<file path="src/rtl/bp_pkg.sv">
// Shared types and helpers for the decode-stage branch history table.
package bp_pkg;

  // 2-bit saturating counter states; bit [1] is the predicted direction.
  typedef enum logic [1:0] {
    SNT = 2'b00,
    WNT = 2'b01,
    WT  = 2'b10,
    ST  = 2'b11
  } bht_state_t;

  localparam bht_state_t BHT_RESET_STATE = WNT;

  function automatic bht_state_t sat_inc(input bht_state_t s);
    return (s == ST) ? ST : bht_state_t'(s + 2'd1);
  endfunction

  function automatic bht_state_t sat_dec(input bht_state_t s);
    return (s == SNT) ? SNT : bht_state_t'(s - 2'd1);
  endfunction

endpackage

</file>
<file path="src/rtl/sat_counter.sv">
// W-bit up-counter that sticks at all-ones instead of wrapping.
module sat_counter #(
  parameter int W = 32
) (
  input  logic         clk,
  input  logic         rst,
  input  logic         inc_i,
  output logic [W-1:0] count_o
);

  logic [W-1:0] cnt_q, cnt_d;

  // Next value: bump only when enabled and not already saturated.
  always_comb begin
    cnt_d = cnt_q;
    if (inc_i && (cnt_q != '1)) cnt_d = cnt_q + 1'b1;
  end

  // Count register, cleared asynchronously.
  always_ff @(posedge clk or posedge rst) begin
    if (rst) cnt_q <= '0;
    else     cnt_q <= cnt_d;
  end

  assign count_o = cnt_q;

endmodule

</file>
<file path="src/rtl/branch_predictor.sv">
// Decode-stage 2-bit BHT: combinational prediction, beq/bne resolution,
// training on resolve, and saturating resolve/mispredict statistics.
module branch_predictor
  import bp_pkg::*;
#(
  parameter int N        = 32,
  parameter int IDX_BITS = 6
) (
  input  logic         clk,
  input  logic         rst,
  input  logic [N-1:0] pred_pc,
  output logic         pred_taken,
  input  logic         resolve_valid,
  input  logic [N-1:0] resolve_pc,
  input  logic         resolve_is_bne,
  input  logic         resolve_eq,
  input  logic         resolve_pred_taken,
  output logic         actual_taken,
  output logic         mispredict,
  output logic [N-1:0] resolve_count,
  output logic [N-1:0] mispredict_count
);

  localparam int DEPTH = 2 ** IDX_BITS;

  bht_state_t          table_q [DEPTH];
  bht_state_t          entry_d;
  logic [IDX_BITS-1:0] pred_idx, res_idx;

  // Word-aligned index; upper PC bits alias by design and byte offset is ignored.
  assign pred_idx = pred_pc[IDX_BITS+1:2];
  assign res_idx  = resolve_pc[IDX_BITS+1:2];

  logic unused_pc_bits;
  assign unused_pc_bits = ^{pred_pc, resolve_pc};

  // Prediction reads the stored entry directly: a same-cycle update is not
  // forwarded, so a colliding read sees the pre-update value.
  assign pred_taken = table_q[pred_idx][1];

  // bne inverts the comparator result; driven whether or not a branch is valid.
  assign actual_taken = resolve_is_bne ? ~resolve_eq : resolve_eq;
  assign mispredict   = resolve_valid & (actual_taken != resolve_pred_taken);

  // Trained value for the resolving entry.
  always_comb begin
    entry_d = table_q[res_idx];
    if (actual_taken) entry_d = sat_inc(table_q[res_idx]);
    else              entry_d = sat_dec(table_q[res_idx]);
  end

  // Table storage: async reset to all-WNT, one entry written per resolve.
  always_ff @(posedge clk or posedge rst) begin
    if (rst) begin
      for (int i = 0; i < DEPTH; i++) table_q[i] <= BHT_RESET_STATE;
    end else if (resolve_valid) begin
      table_q[res_idx] <= entry_d;
    end
  end

  sat_counter #(.W(N)) u_resolve_cnt (
    .clk     (clk),
    .rst     (rst),
    .inc_i   (resolve_valid),
    .count_o (resolve_count)
  );

  sat_counter #(.W(N)) u_mispredict_cnt (
    .clk     (clk),
    .rst     (rst),
    .inc_i   (mispredict),
    .count_o (mispredict_count)
  );

endmodule

</file>
<file path="config.mk">
export PLATFORM = ihp-sg13g2
export DESIGN_NAME = branch_predictor
export DESIGN_NICKNAME = d
export VERILOG_FILES = /design/src/rtl/bp_pkg.sv /design/src/rtl/sat_counter.sv /design/src/rtl/branch_predictor.sv
export SDC_FILE = /design/constraint.sdc
export NUM_CORES = 1
export LEC_CHECK = 0
export BUFFER_PORTS_ARGS = -buffer_cell sg13g2_buf_2
export CAP_MARGIN = 20
export CELL_PAD_IN_SITES_DETAIL_PLACEMENT = 1
export CELL_PAD_IN_SITES_GLOBAL_PLACEMENT = 1
export CORE_MARGIN = 22
export CORE_UTILIZATION = 35
export DETAILED_ROUTE_END_ITERATION = 6
export PLACE_DENSITY_LB_ADDON = 0.1
export SETUP_SLACK_MARGIN = 0.2
export SYNTH_ARGS = -nofsm -noshare
export SYNTH_HDL_FRONTEND = slang
export SYNTH_HIERARCHICAL = 1
export SYNTH_SLANG_ARGS = --single-unit
</file>
<file path="constraint.sdc">
create_clock -name clk -period 3 [get_ports clk]
set_clock_uncertainty 0.15 [all_clocks]
set_input_delay 0 -clock clk [delete_from_list [all_inputs] [get_ports clk]]
set_output_delay 0 -clock clk [all_outputs]
set_load 0.01 [all_outputs]
</file>
==> summary.txt, run 1 <==
Route
  – Detailed-route wire length per cell: 38.7 um
  – DRT Wirelength: 41000 um
  – Vias: 7210
  – Iteration count of the initial detailed-routing pass: 4
  – Routed length on Metal4: 300 um
  – DRC errors left: 0
  – Metal3 wire len: 20200 um
  – Vias per cell: 6.80
  – DR iter-0 viols: 234
  – WL Metal2: 20400 um
  – Routed Antenna Nets: 0

Floorplan
  – Chip Height: 275 um
  – Rows: 60
  – Tap Count: 0
  – Die area: 75500 um2
  – Core area: 52300 um2
  – Die X: 275 um
  – Initial Utilization: 35.7%
  – Top-level I/O count: 137

Synthesis
  – Area contributors post-synth: dfrbpq_1 (50%), mux2_1 (14%), mux4_1 (7.8%)
  – Synth top area share: 50.5%
  – Post-synthesis mux area share: 22.0%
  – Count of different cell masters after synthesis: 33
  – Mapped cell area: 18600 um2
  – Number of synthesis warnings: 5
  – XOR/XNOR Fraction of Synth Area: 3.43%
  – Cells after Synth: 889
  – Register area share after synthesis: 50.5%
  – Compound-cell area share of the yosys netlist: 4.44%
  – Yosys top cell by area: dfrbpq_1
  – Post-synthesis simple-gate area fraction: 14.7%
  – Top cells by count, synth: dfrbpq_1 (192), mux2_1 (146), nand2_1 (76)
  – Avg Cell Area, Syn: 21.0 um2
  – #FFs+latches synth: 192
  – Primary FF master, synth: dfrbpq_1
  – Largest family of logic cells by synthesized area: multiplexers
  – Mapped Nets: 959
  – Top-count cell post-synth: dfrbpq_1

Power and ir drop
  – Total power: 7300 uW
  – Leakage: 2.01 uW
  – Worst VDD drop: 0.0119 V
  – Pwr dens: 350 nW/um2

Clock network
  – Clock tree root driver cell: buf_8
  – CTS clk-pin slew, worst paths: 0.03 ns
  – Clock latency on the worst-skew pair: 0.38 ns
  – CTS Buf Count: 49
  – Clock Path Buffers: 3
  – Post-CTS resize count: 0
  – # Post-CTS Setup Buffers: 0
  – CTS HTree Levels: 5
  – CTS tree: built
  – CTS Sinks: 192

Timing
  – Count of final hold-check violations: 0
  – RSZ-0062 raised after global routing: false
  – Pins over their fanout limit: 1
  – Final Cycle Share: 78.3%
  – Relative slew slack: 78.1%
  – Worst Max-Slew Pin Slew: 0.550 ns
  – Fin. max-slew vios: 0
  – Min Clock Period, post-route: 2.35 ns
  – Setup TNS: 0 ns
  – Final setup margin: 0.652 ns
  – Fmax: 426 MHz
  – Endpoints failing setup: 0

Critical path
  – Crit Reg-Reg Startpoint: table_q[17]
  – CP Class: in -> reg
  – Critical Path RT: 3.10 ns
  – Crit path max fanout: 8
  – CP Data Arrival Time: 2.45 ns
  – Crit-path max cell delay: 0.35 ns
  – CP startpoint kind: input port
  – CP most frequent cell: buf_1
  – CP bufs+invs: 6
  – Slowest stage cell, crit path: dlygate4sd3_1
  – Worst path cell trace: dlygate4sd3_1 > buf_2 > buf_1 > buf_1 > nand2b_1 > o21ai_1 > a21o_1 > o21ai_1 > a221oi_1 > or3_1 > a21o_1 > buf_1 > buf_1 > mux2_1
  – Delay-heaviest family, CP: buffers and inverters
  – CP endpoint kind: register
  – Worst setup path start: resolve_pc[4]

Placement
  – Final Wtd Congestion: 0.514
  – HPWL after DPL: 31100 um
  – DP Cell Count: 1005
  – Place WS: 0.568 ns
  – IO Port Bufs: 84

Worst hold path
  – Min-Delay Path Class: in -> out
  – Hold Crit Start: pred_pc[7]

Cells and area
  – Synth-to-layout area growth: 11.7%
  – Share of layout cells above drive strength 1: 14.2%
  – Post-layout net count: 1132
  – Antenna Cells: 0
  – Non-Filler Instances: 1060

GRT
  – Vias in the first global route: 8159
  – Initial antenna violation count: 0
  – First-pass GRT wire length: 61800 um
  – Tot GR Track Use: 7.14%
  – GRT overflow: 0
  – Largest net degree at the start of global routing: 17

Outcome
  – Failing checks: fanout limit
  – Outcome: finished with violations

Flow run
  – Max-cap violations: 0
==> through the flow <==
step	utilization, %	instance area, um2	hold WS, ns
after floorplan	-	18600	-0.0542
after global placement	36.8	19200	0.0726
after detailed placement	36.8	19200	0.0743
after CTS	39.9	20800	0.0516
after global routing	39.9	20800	0.0830
final	39.9	20800	0.0699
==> cell type report <==
| class | count | area (um2) |
|---|---|---|
| clock buffer | 49 | 1500 |
| fill | 3395 | 31400 |
| inverter | 29 | 158 |
| multi-input combinational | 620 | 8300 |
| sequential | 192 | 9410 |
| timing repair buffer | 170 | 1450 |
==> layout by cell type, fill, tap and decap left out, drive strengths merged, types with 3 or more instances in the layout <==
| cell | count |
|---|---|
| a22oi | 4 |
| nand4 | 14 |
| mux2 | 146 |
| nand3 | 28 |
| buf | 213 |
| nand3b | 3 |
| dlygate4sd3 | 6 |
| a21oi | 30 |
| nor2b | 12 |
| inv | 29 |
| xnor2 | 20 |
| nor3 | 30 |
| dfrbpq | 192 |
| or2 | 11 |
| o21ai | 25 |
| mux4 | 38 |
| nand2b | 16 |
| a21o | 11 |
| and2 | 21 |
| xor2 | 24 |
| nor2 | 72 |
| nand2 | 76 |
| nor4 | 22 |
| a221oi | 10 |
==> flip-flops by register name, summed over array words and instances, names as in the netlist <==
signal                    count
u_mispredict_cnt/count_o     32
table_q                     128
u_resolve_cnt/count_o        32
==> routing by layer <==
layer	global-route usage [%]	share of wire, %	vias up
Metal2	16.1	50	3450
Metal5	0	0	-
Metal3	12.7	49	59
Metal1	-	-	3701
Metal4	0	0.73	0
==> power breakdown <==
group | switching [uW] | internal (uW)
clock | 811 | 1580
combinational | 346 | 409
sequential | 200 | 3950
total | 1360 | 5940
==> repair_timing <==
action	in CTS	in global routing
hold endpoints to repair	52	0
hold buffers	6	0
setup endpoints to repair	0	0
==> worst paths after layout <==
path,cells after the start,slack [ns],endpoint
worst max register to register,10,0.94,table_q[22]
max in group asynchronous,6,1.62,table_q[58]
worst min-delay path,3,0.07,pred_taken
worst max-delay path,14,0.65,table_q[35]
min in group asynchronous,3,0.21,u_resolve_cnt/count_o[10]
worst min register to register,1,0.14,u_mispredict_cnt/count_o[29]
==> tightest hold or removal path, delay by kind of cell <==
family / cells / cell delay, ns
mux: 1 / 0.08
buf+inv: 2 / 0.13
==> kinds of logic (layout without fill, tap and decap cells) <==
family	count (synthesis)	count (layout)
AO/OA/AOI/OAI	80	80
XOR/XNOR	44	44
buffers and inverters	77	248
flip-flops	192	192
multiplexers	184	184
AND/OR/NAND/NOR	312	312
Note: power is estimated with default switching activity, not from simulation.
==> run 2, diff against run 1 <==
==> constraint.sdc (replaced) <==
create_clock -name clk -period 2.3 [get_ports clk]
set_clock_uncertainty 0.15 [all_clocks]
set_input_delay 0 -clock clk [delete_from_list [all_inputs] [get_ports clk]]
set_output_delay 0 -clock clk [all_outputs]
set_load 0.01 [all_outputs]
==> summary.txt, run 2 (synthesized netlist as in run 1, its figures left out) <==
GRT
  – First-pass GRT wire length: 62400 um (+0.91%)
  – Tot GR Track Use: 7.27% (+0.13 points)
  – Initial antenna violation count: 0 (unchanged)
  – Largest net degree at the start of global routing: 17 (unchanged)
  – GRT overflow: 0 (unchanged)
  – Vias in the first global route: 8192 (+0.40%)

Placement
  – IO Port Bufs: 84 (unchanged)
  – Final Wtd Congestion: 0.511 (-0.62%)
  – HPWL after DPL: 31700 um (+2.0%)
  – DP Cell Count: 1026 (+2.1%)
  – Place WS: 0.145 ns (-0.423 ns)

Clock network
  – Clock Path Buffers: 3 (unchanged)
  – CTS Buf Count: 49 (unchanged)
  – CTS tree: built
  – Clock latency on the worst-skew pair: 0.38 ns (about the same)
  – CTS Sinks: 192 (unchanged)
  – CTS HTree Levels: 5 (unchanged)
  – # Post-CTS Setup Buffers: 0 (unchanged)
  – Clock tree root driver cell: buf_8
  – CTS clk-pin slew, worst paths: 0.03 ns (about the same)

Floorplan
  – Initial Utilization: 35.7% (unchanged)
  – Tap Count: 0 (unchanged)
  – Top-level I/O count: 137 (unchanged)
  – Rows: 60 (unchanged)
  – Core area: 52300 um2 (unchanged)
  – Die area: 75500 um2 (unchanged)
  – Die X: 275 um (unchanged)
  – Chip Height: 275 um (unchanged)

Critical path
  – Crit path max fanout: 7 (-1)
  – CP Data Arrival Time: 2.09 ns (-0.36 ns)
  – Critical Path RT: 2.41 ns (-0.69 ns)
  – FF-to-FF path depth: 10 (unchanged)
  – CP endpoint kind: register
  – CP Class: reg -> reg
  – CP startpoint kind: register

Power and ir drop
  – Pwr dens: 455 nW/um2 (+30%)
  – Worst VDD drop: 0.00803 V (-33%)
  – Leakage: 1.99 uW (-1.1%)

Cells and area
  – Fill cell count: 3426 (+0.91%)
  – Antenna Cells: 0 (unchanged)
  – Commonest non-fill, non-tap cell in the layout: dfrbpq_1
  – Largest Register: table_q
  – Synth-to-layout area growth: 13.3%
  – Max reg flops: 128 (unchanged)
  – Share of layout cells above drive strength 1: 16.1% (+1.9 points)
  – Post-layout net count: 1153 (+1.9%)
  – Non-Filler Instances: 1081 (+2.0%)
  – Most frequent cells in the layout: dfrbpq_1 (192), mux2_1 (146), buf_2 (103), nand2_1 (76), buf_1 (73)

Timing
  – Setup TNS: 0 ns (unchanged)
  – Fmax: 506 MHz
  – Fin. max-slew vios: 0 (unchanged)
  – Relative slew slack: 83.4% (+5.3 points)
  – Final Cycle Share: 86.0%
  – Worst Max-Slew Pin Slew: 0.417 ns (-0.133 ns)
  – Endpoints failing setup: 0 (unchanged)
  – Count of final hold-check violations: 0 (unchanged)
  – Pins over their fanout limit: 1 (unchanged)
  – RSZ-0062 raised after global routing: true
  – Min Clock Period, post-route: 1.98 ns
  – Final setup margin: 0.322 ns (-0.330 ns)

Worst hold path
  – Hold depth: 6 (+3)
  – Min-Delay Path Class: in -> reg

Route
  – DRC errors left: 0 (unchanged)
  – Vias: 7243 (+0.46%)
  – Routed Antenna Nets: 0 (unchanged)
  – Vias per cell: 6.70 (-1.5%)
  – DR iter-0 viols: 262 (+12%)
  – Iteration count of the initial detailed-routing pass: 4 (unchanged)
  – DRT Wirelength: 41800 um (+2.0%)
  – Detailed-route wire length per cell: 38.7 um (about the same)

Outcome
  – Outcome: finished with violations
  – Failing checks: fanout limit

Flow run
  – Max-cap violations: 0 (unchanged)
run 2: what timing repair did:
action,in CTS,in global routing
endpoints found under the hold margin,51,0
hold buffers,6,0
setup endpoints to repair,0,45
gates resized for setup,0,5
run 2: critical path, stage by stage, from the launching register on:
cell	delay [ns]
dfrbpq_1	0.20
mux2_1	0.14
a221oi_1	0.16
o21ai_1	0.14
a221oi_1	0.23
a21o_1	0.12
nand3_1	0.13
a21o_2	0.20
buf_1	0.10
buf_1	0.14
mux2_1	0.14
run 2: layout make-up:
class / instances / area [um2] / area share [%]
inverters: 29 / 160 / 0.756
clock buffers: 49 / 1500 / 7.12
repair buffers: 191 / 1740 / 8.23
flip-flops and latches: 192 / 9410 / 44.5
multi-input cells: 620 / 8310 / 39.4
run 2: power by group:
group          total (uW)  internal [uW]  switching, uW
clock                3160           2070           1090
sequential           5420           5150            268
combinational        1030            566            463
total                9600           7780           1820
run 2: through the flow:
step	total power, uW	cell area, um2	util, %	hold WS [ns]
6_report	9600	21100	40.4	0.0616
5_1_grt	9950	21100	40.4	0.0973
4_1_cts	9670	21100	40.4	0.0493
3_5_place_dp	6490	19500	37.3	0.114
3_3_place_gp	6480	19500	37.3	0.115
2_1_floorplan	6130	18600	-	-0.0542
run 2: path summary, 6_finish.rpt:
check                                               endpoint  slack, ns                          from
worst max register to register                   table_q[27]       0.32                   table_q[31]
worst max-delay path                             table_q[27]       0.32                   table_q[31]
worst min-delay path             u_mispredict_cnt/count_o[0]       0.06                resolve_is_bne
max in group asynchronous                        table_q[56]       1.18                           rst
min in group asynchronous                       table_q[112]       0.16                           rst
worst min register to register  u_mispredict_cnt/count_o[18]       0.14  u_mispredict_cnt/count_o[18]
run 2: per-layer routing:
layer	wire, um	track usage, %
Metal3	20500	12.9
Metal5	0	0
Metal4	249	0.0397
Metal2	21100	16.4
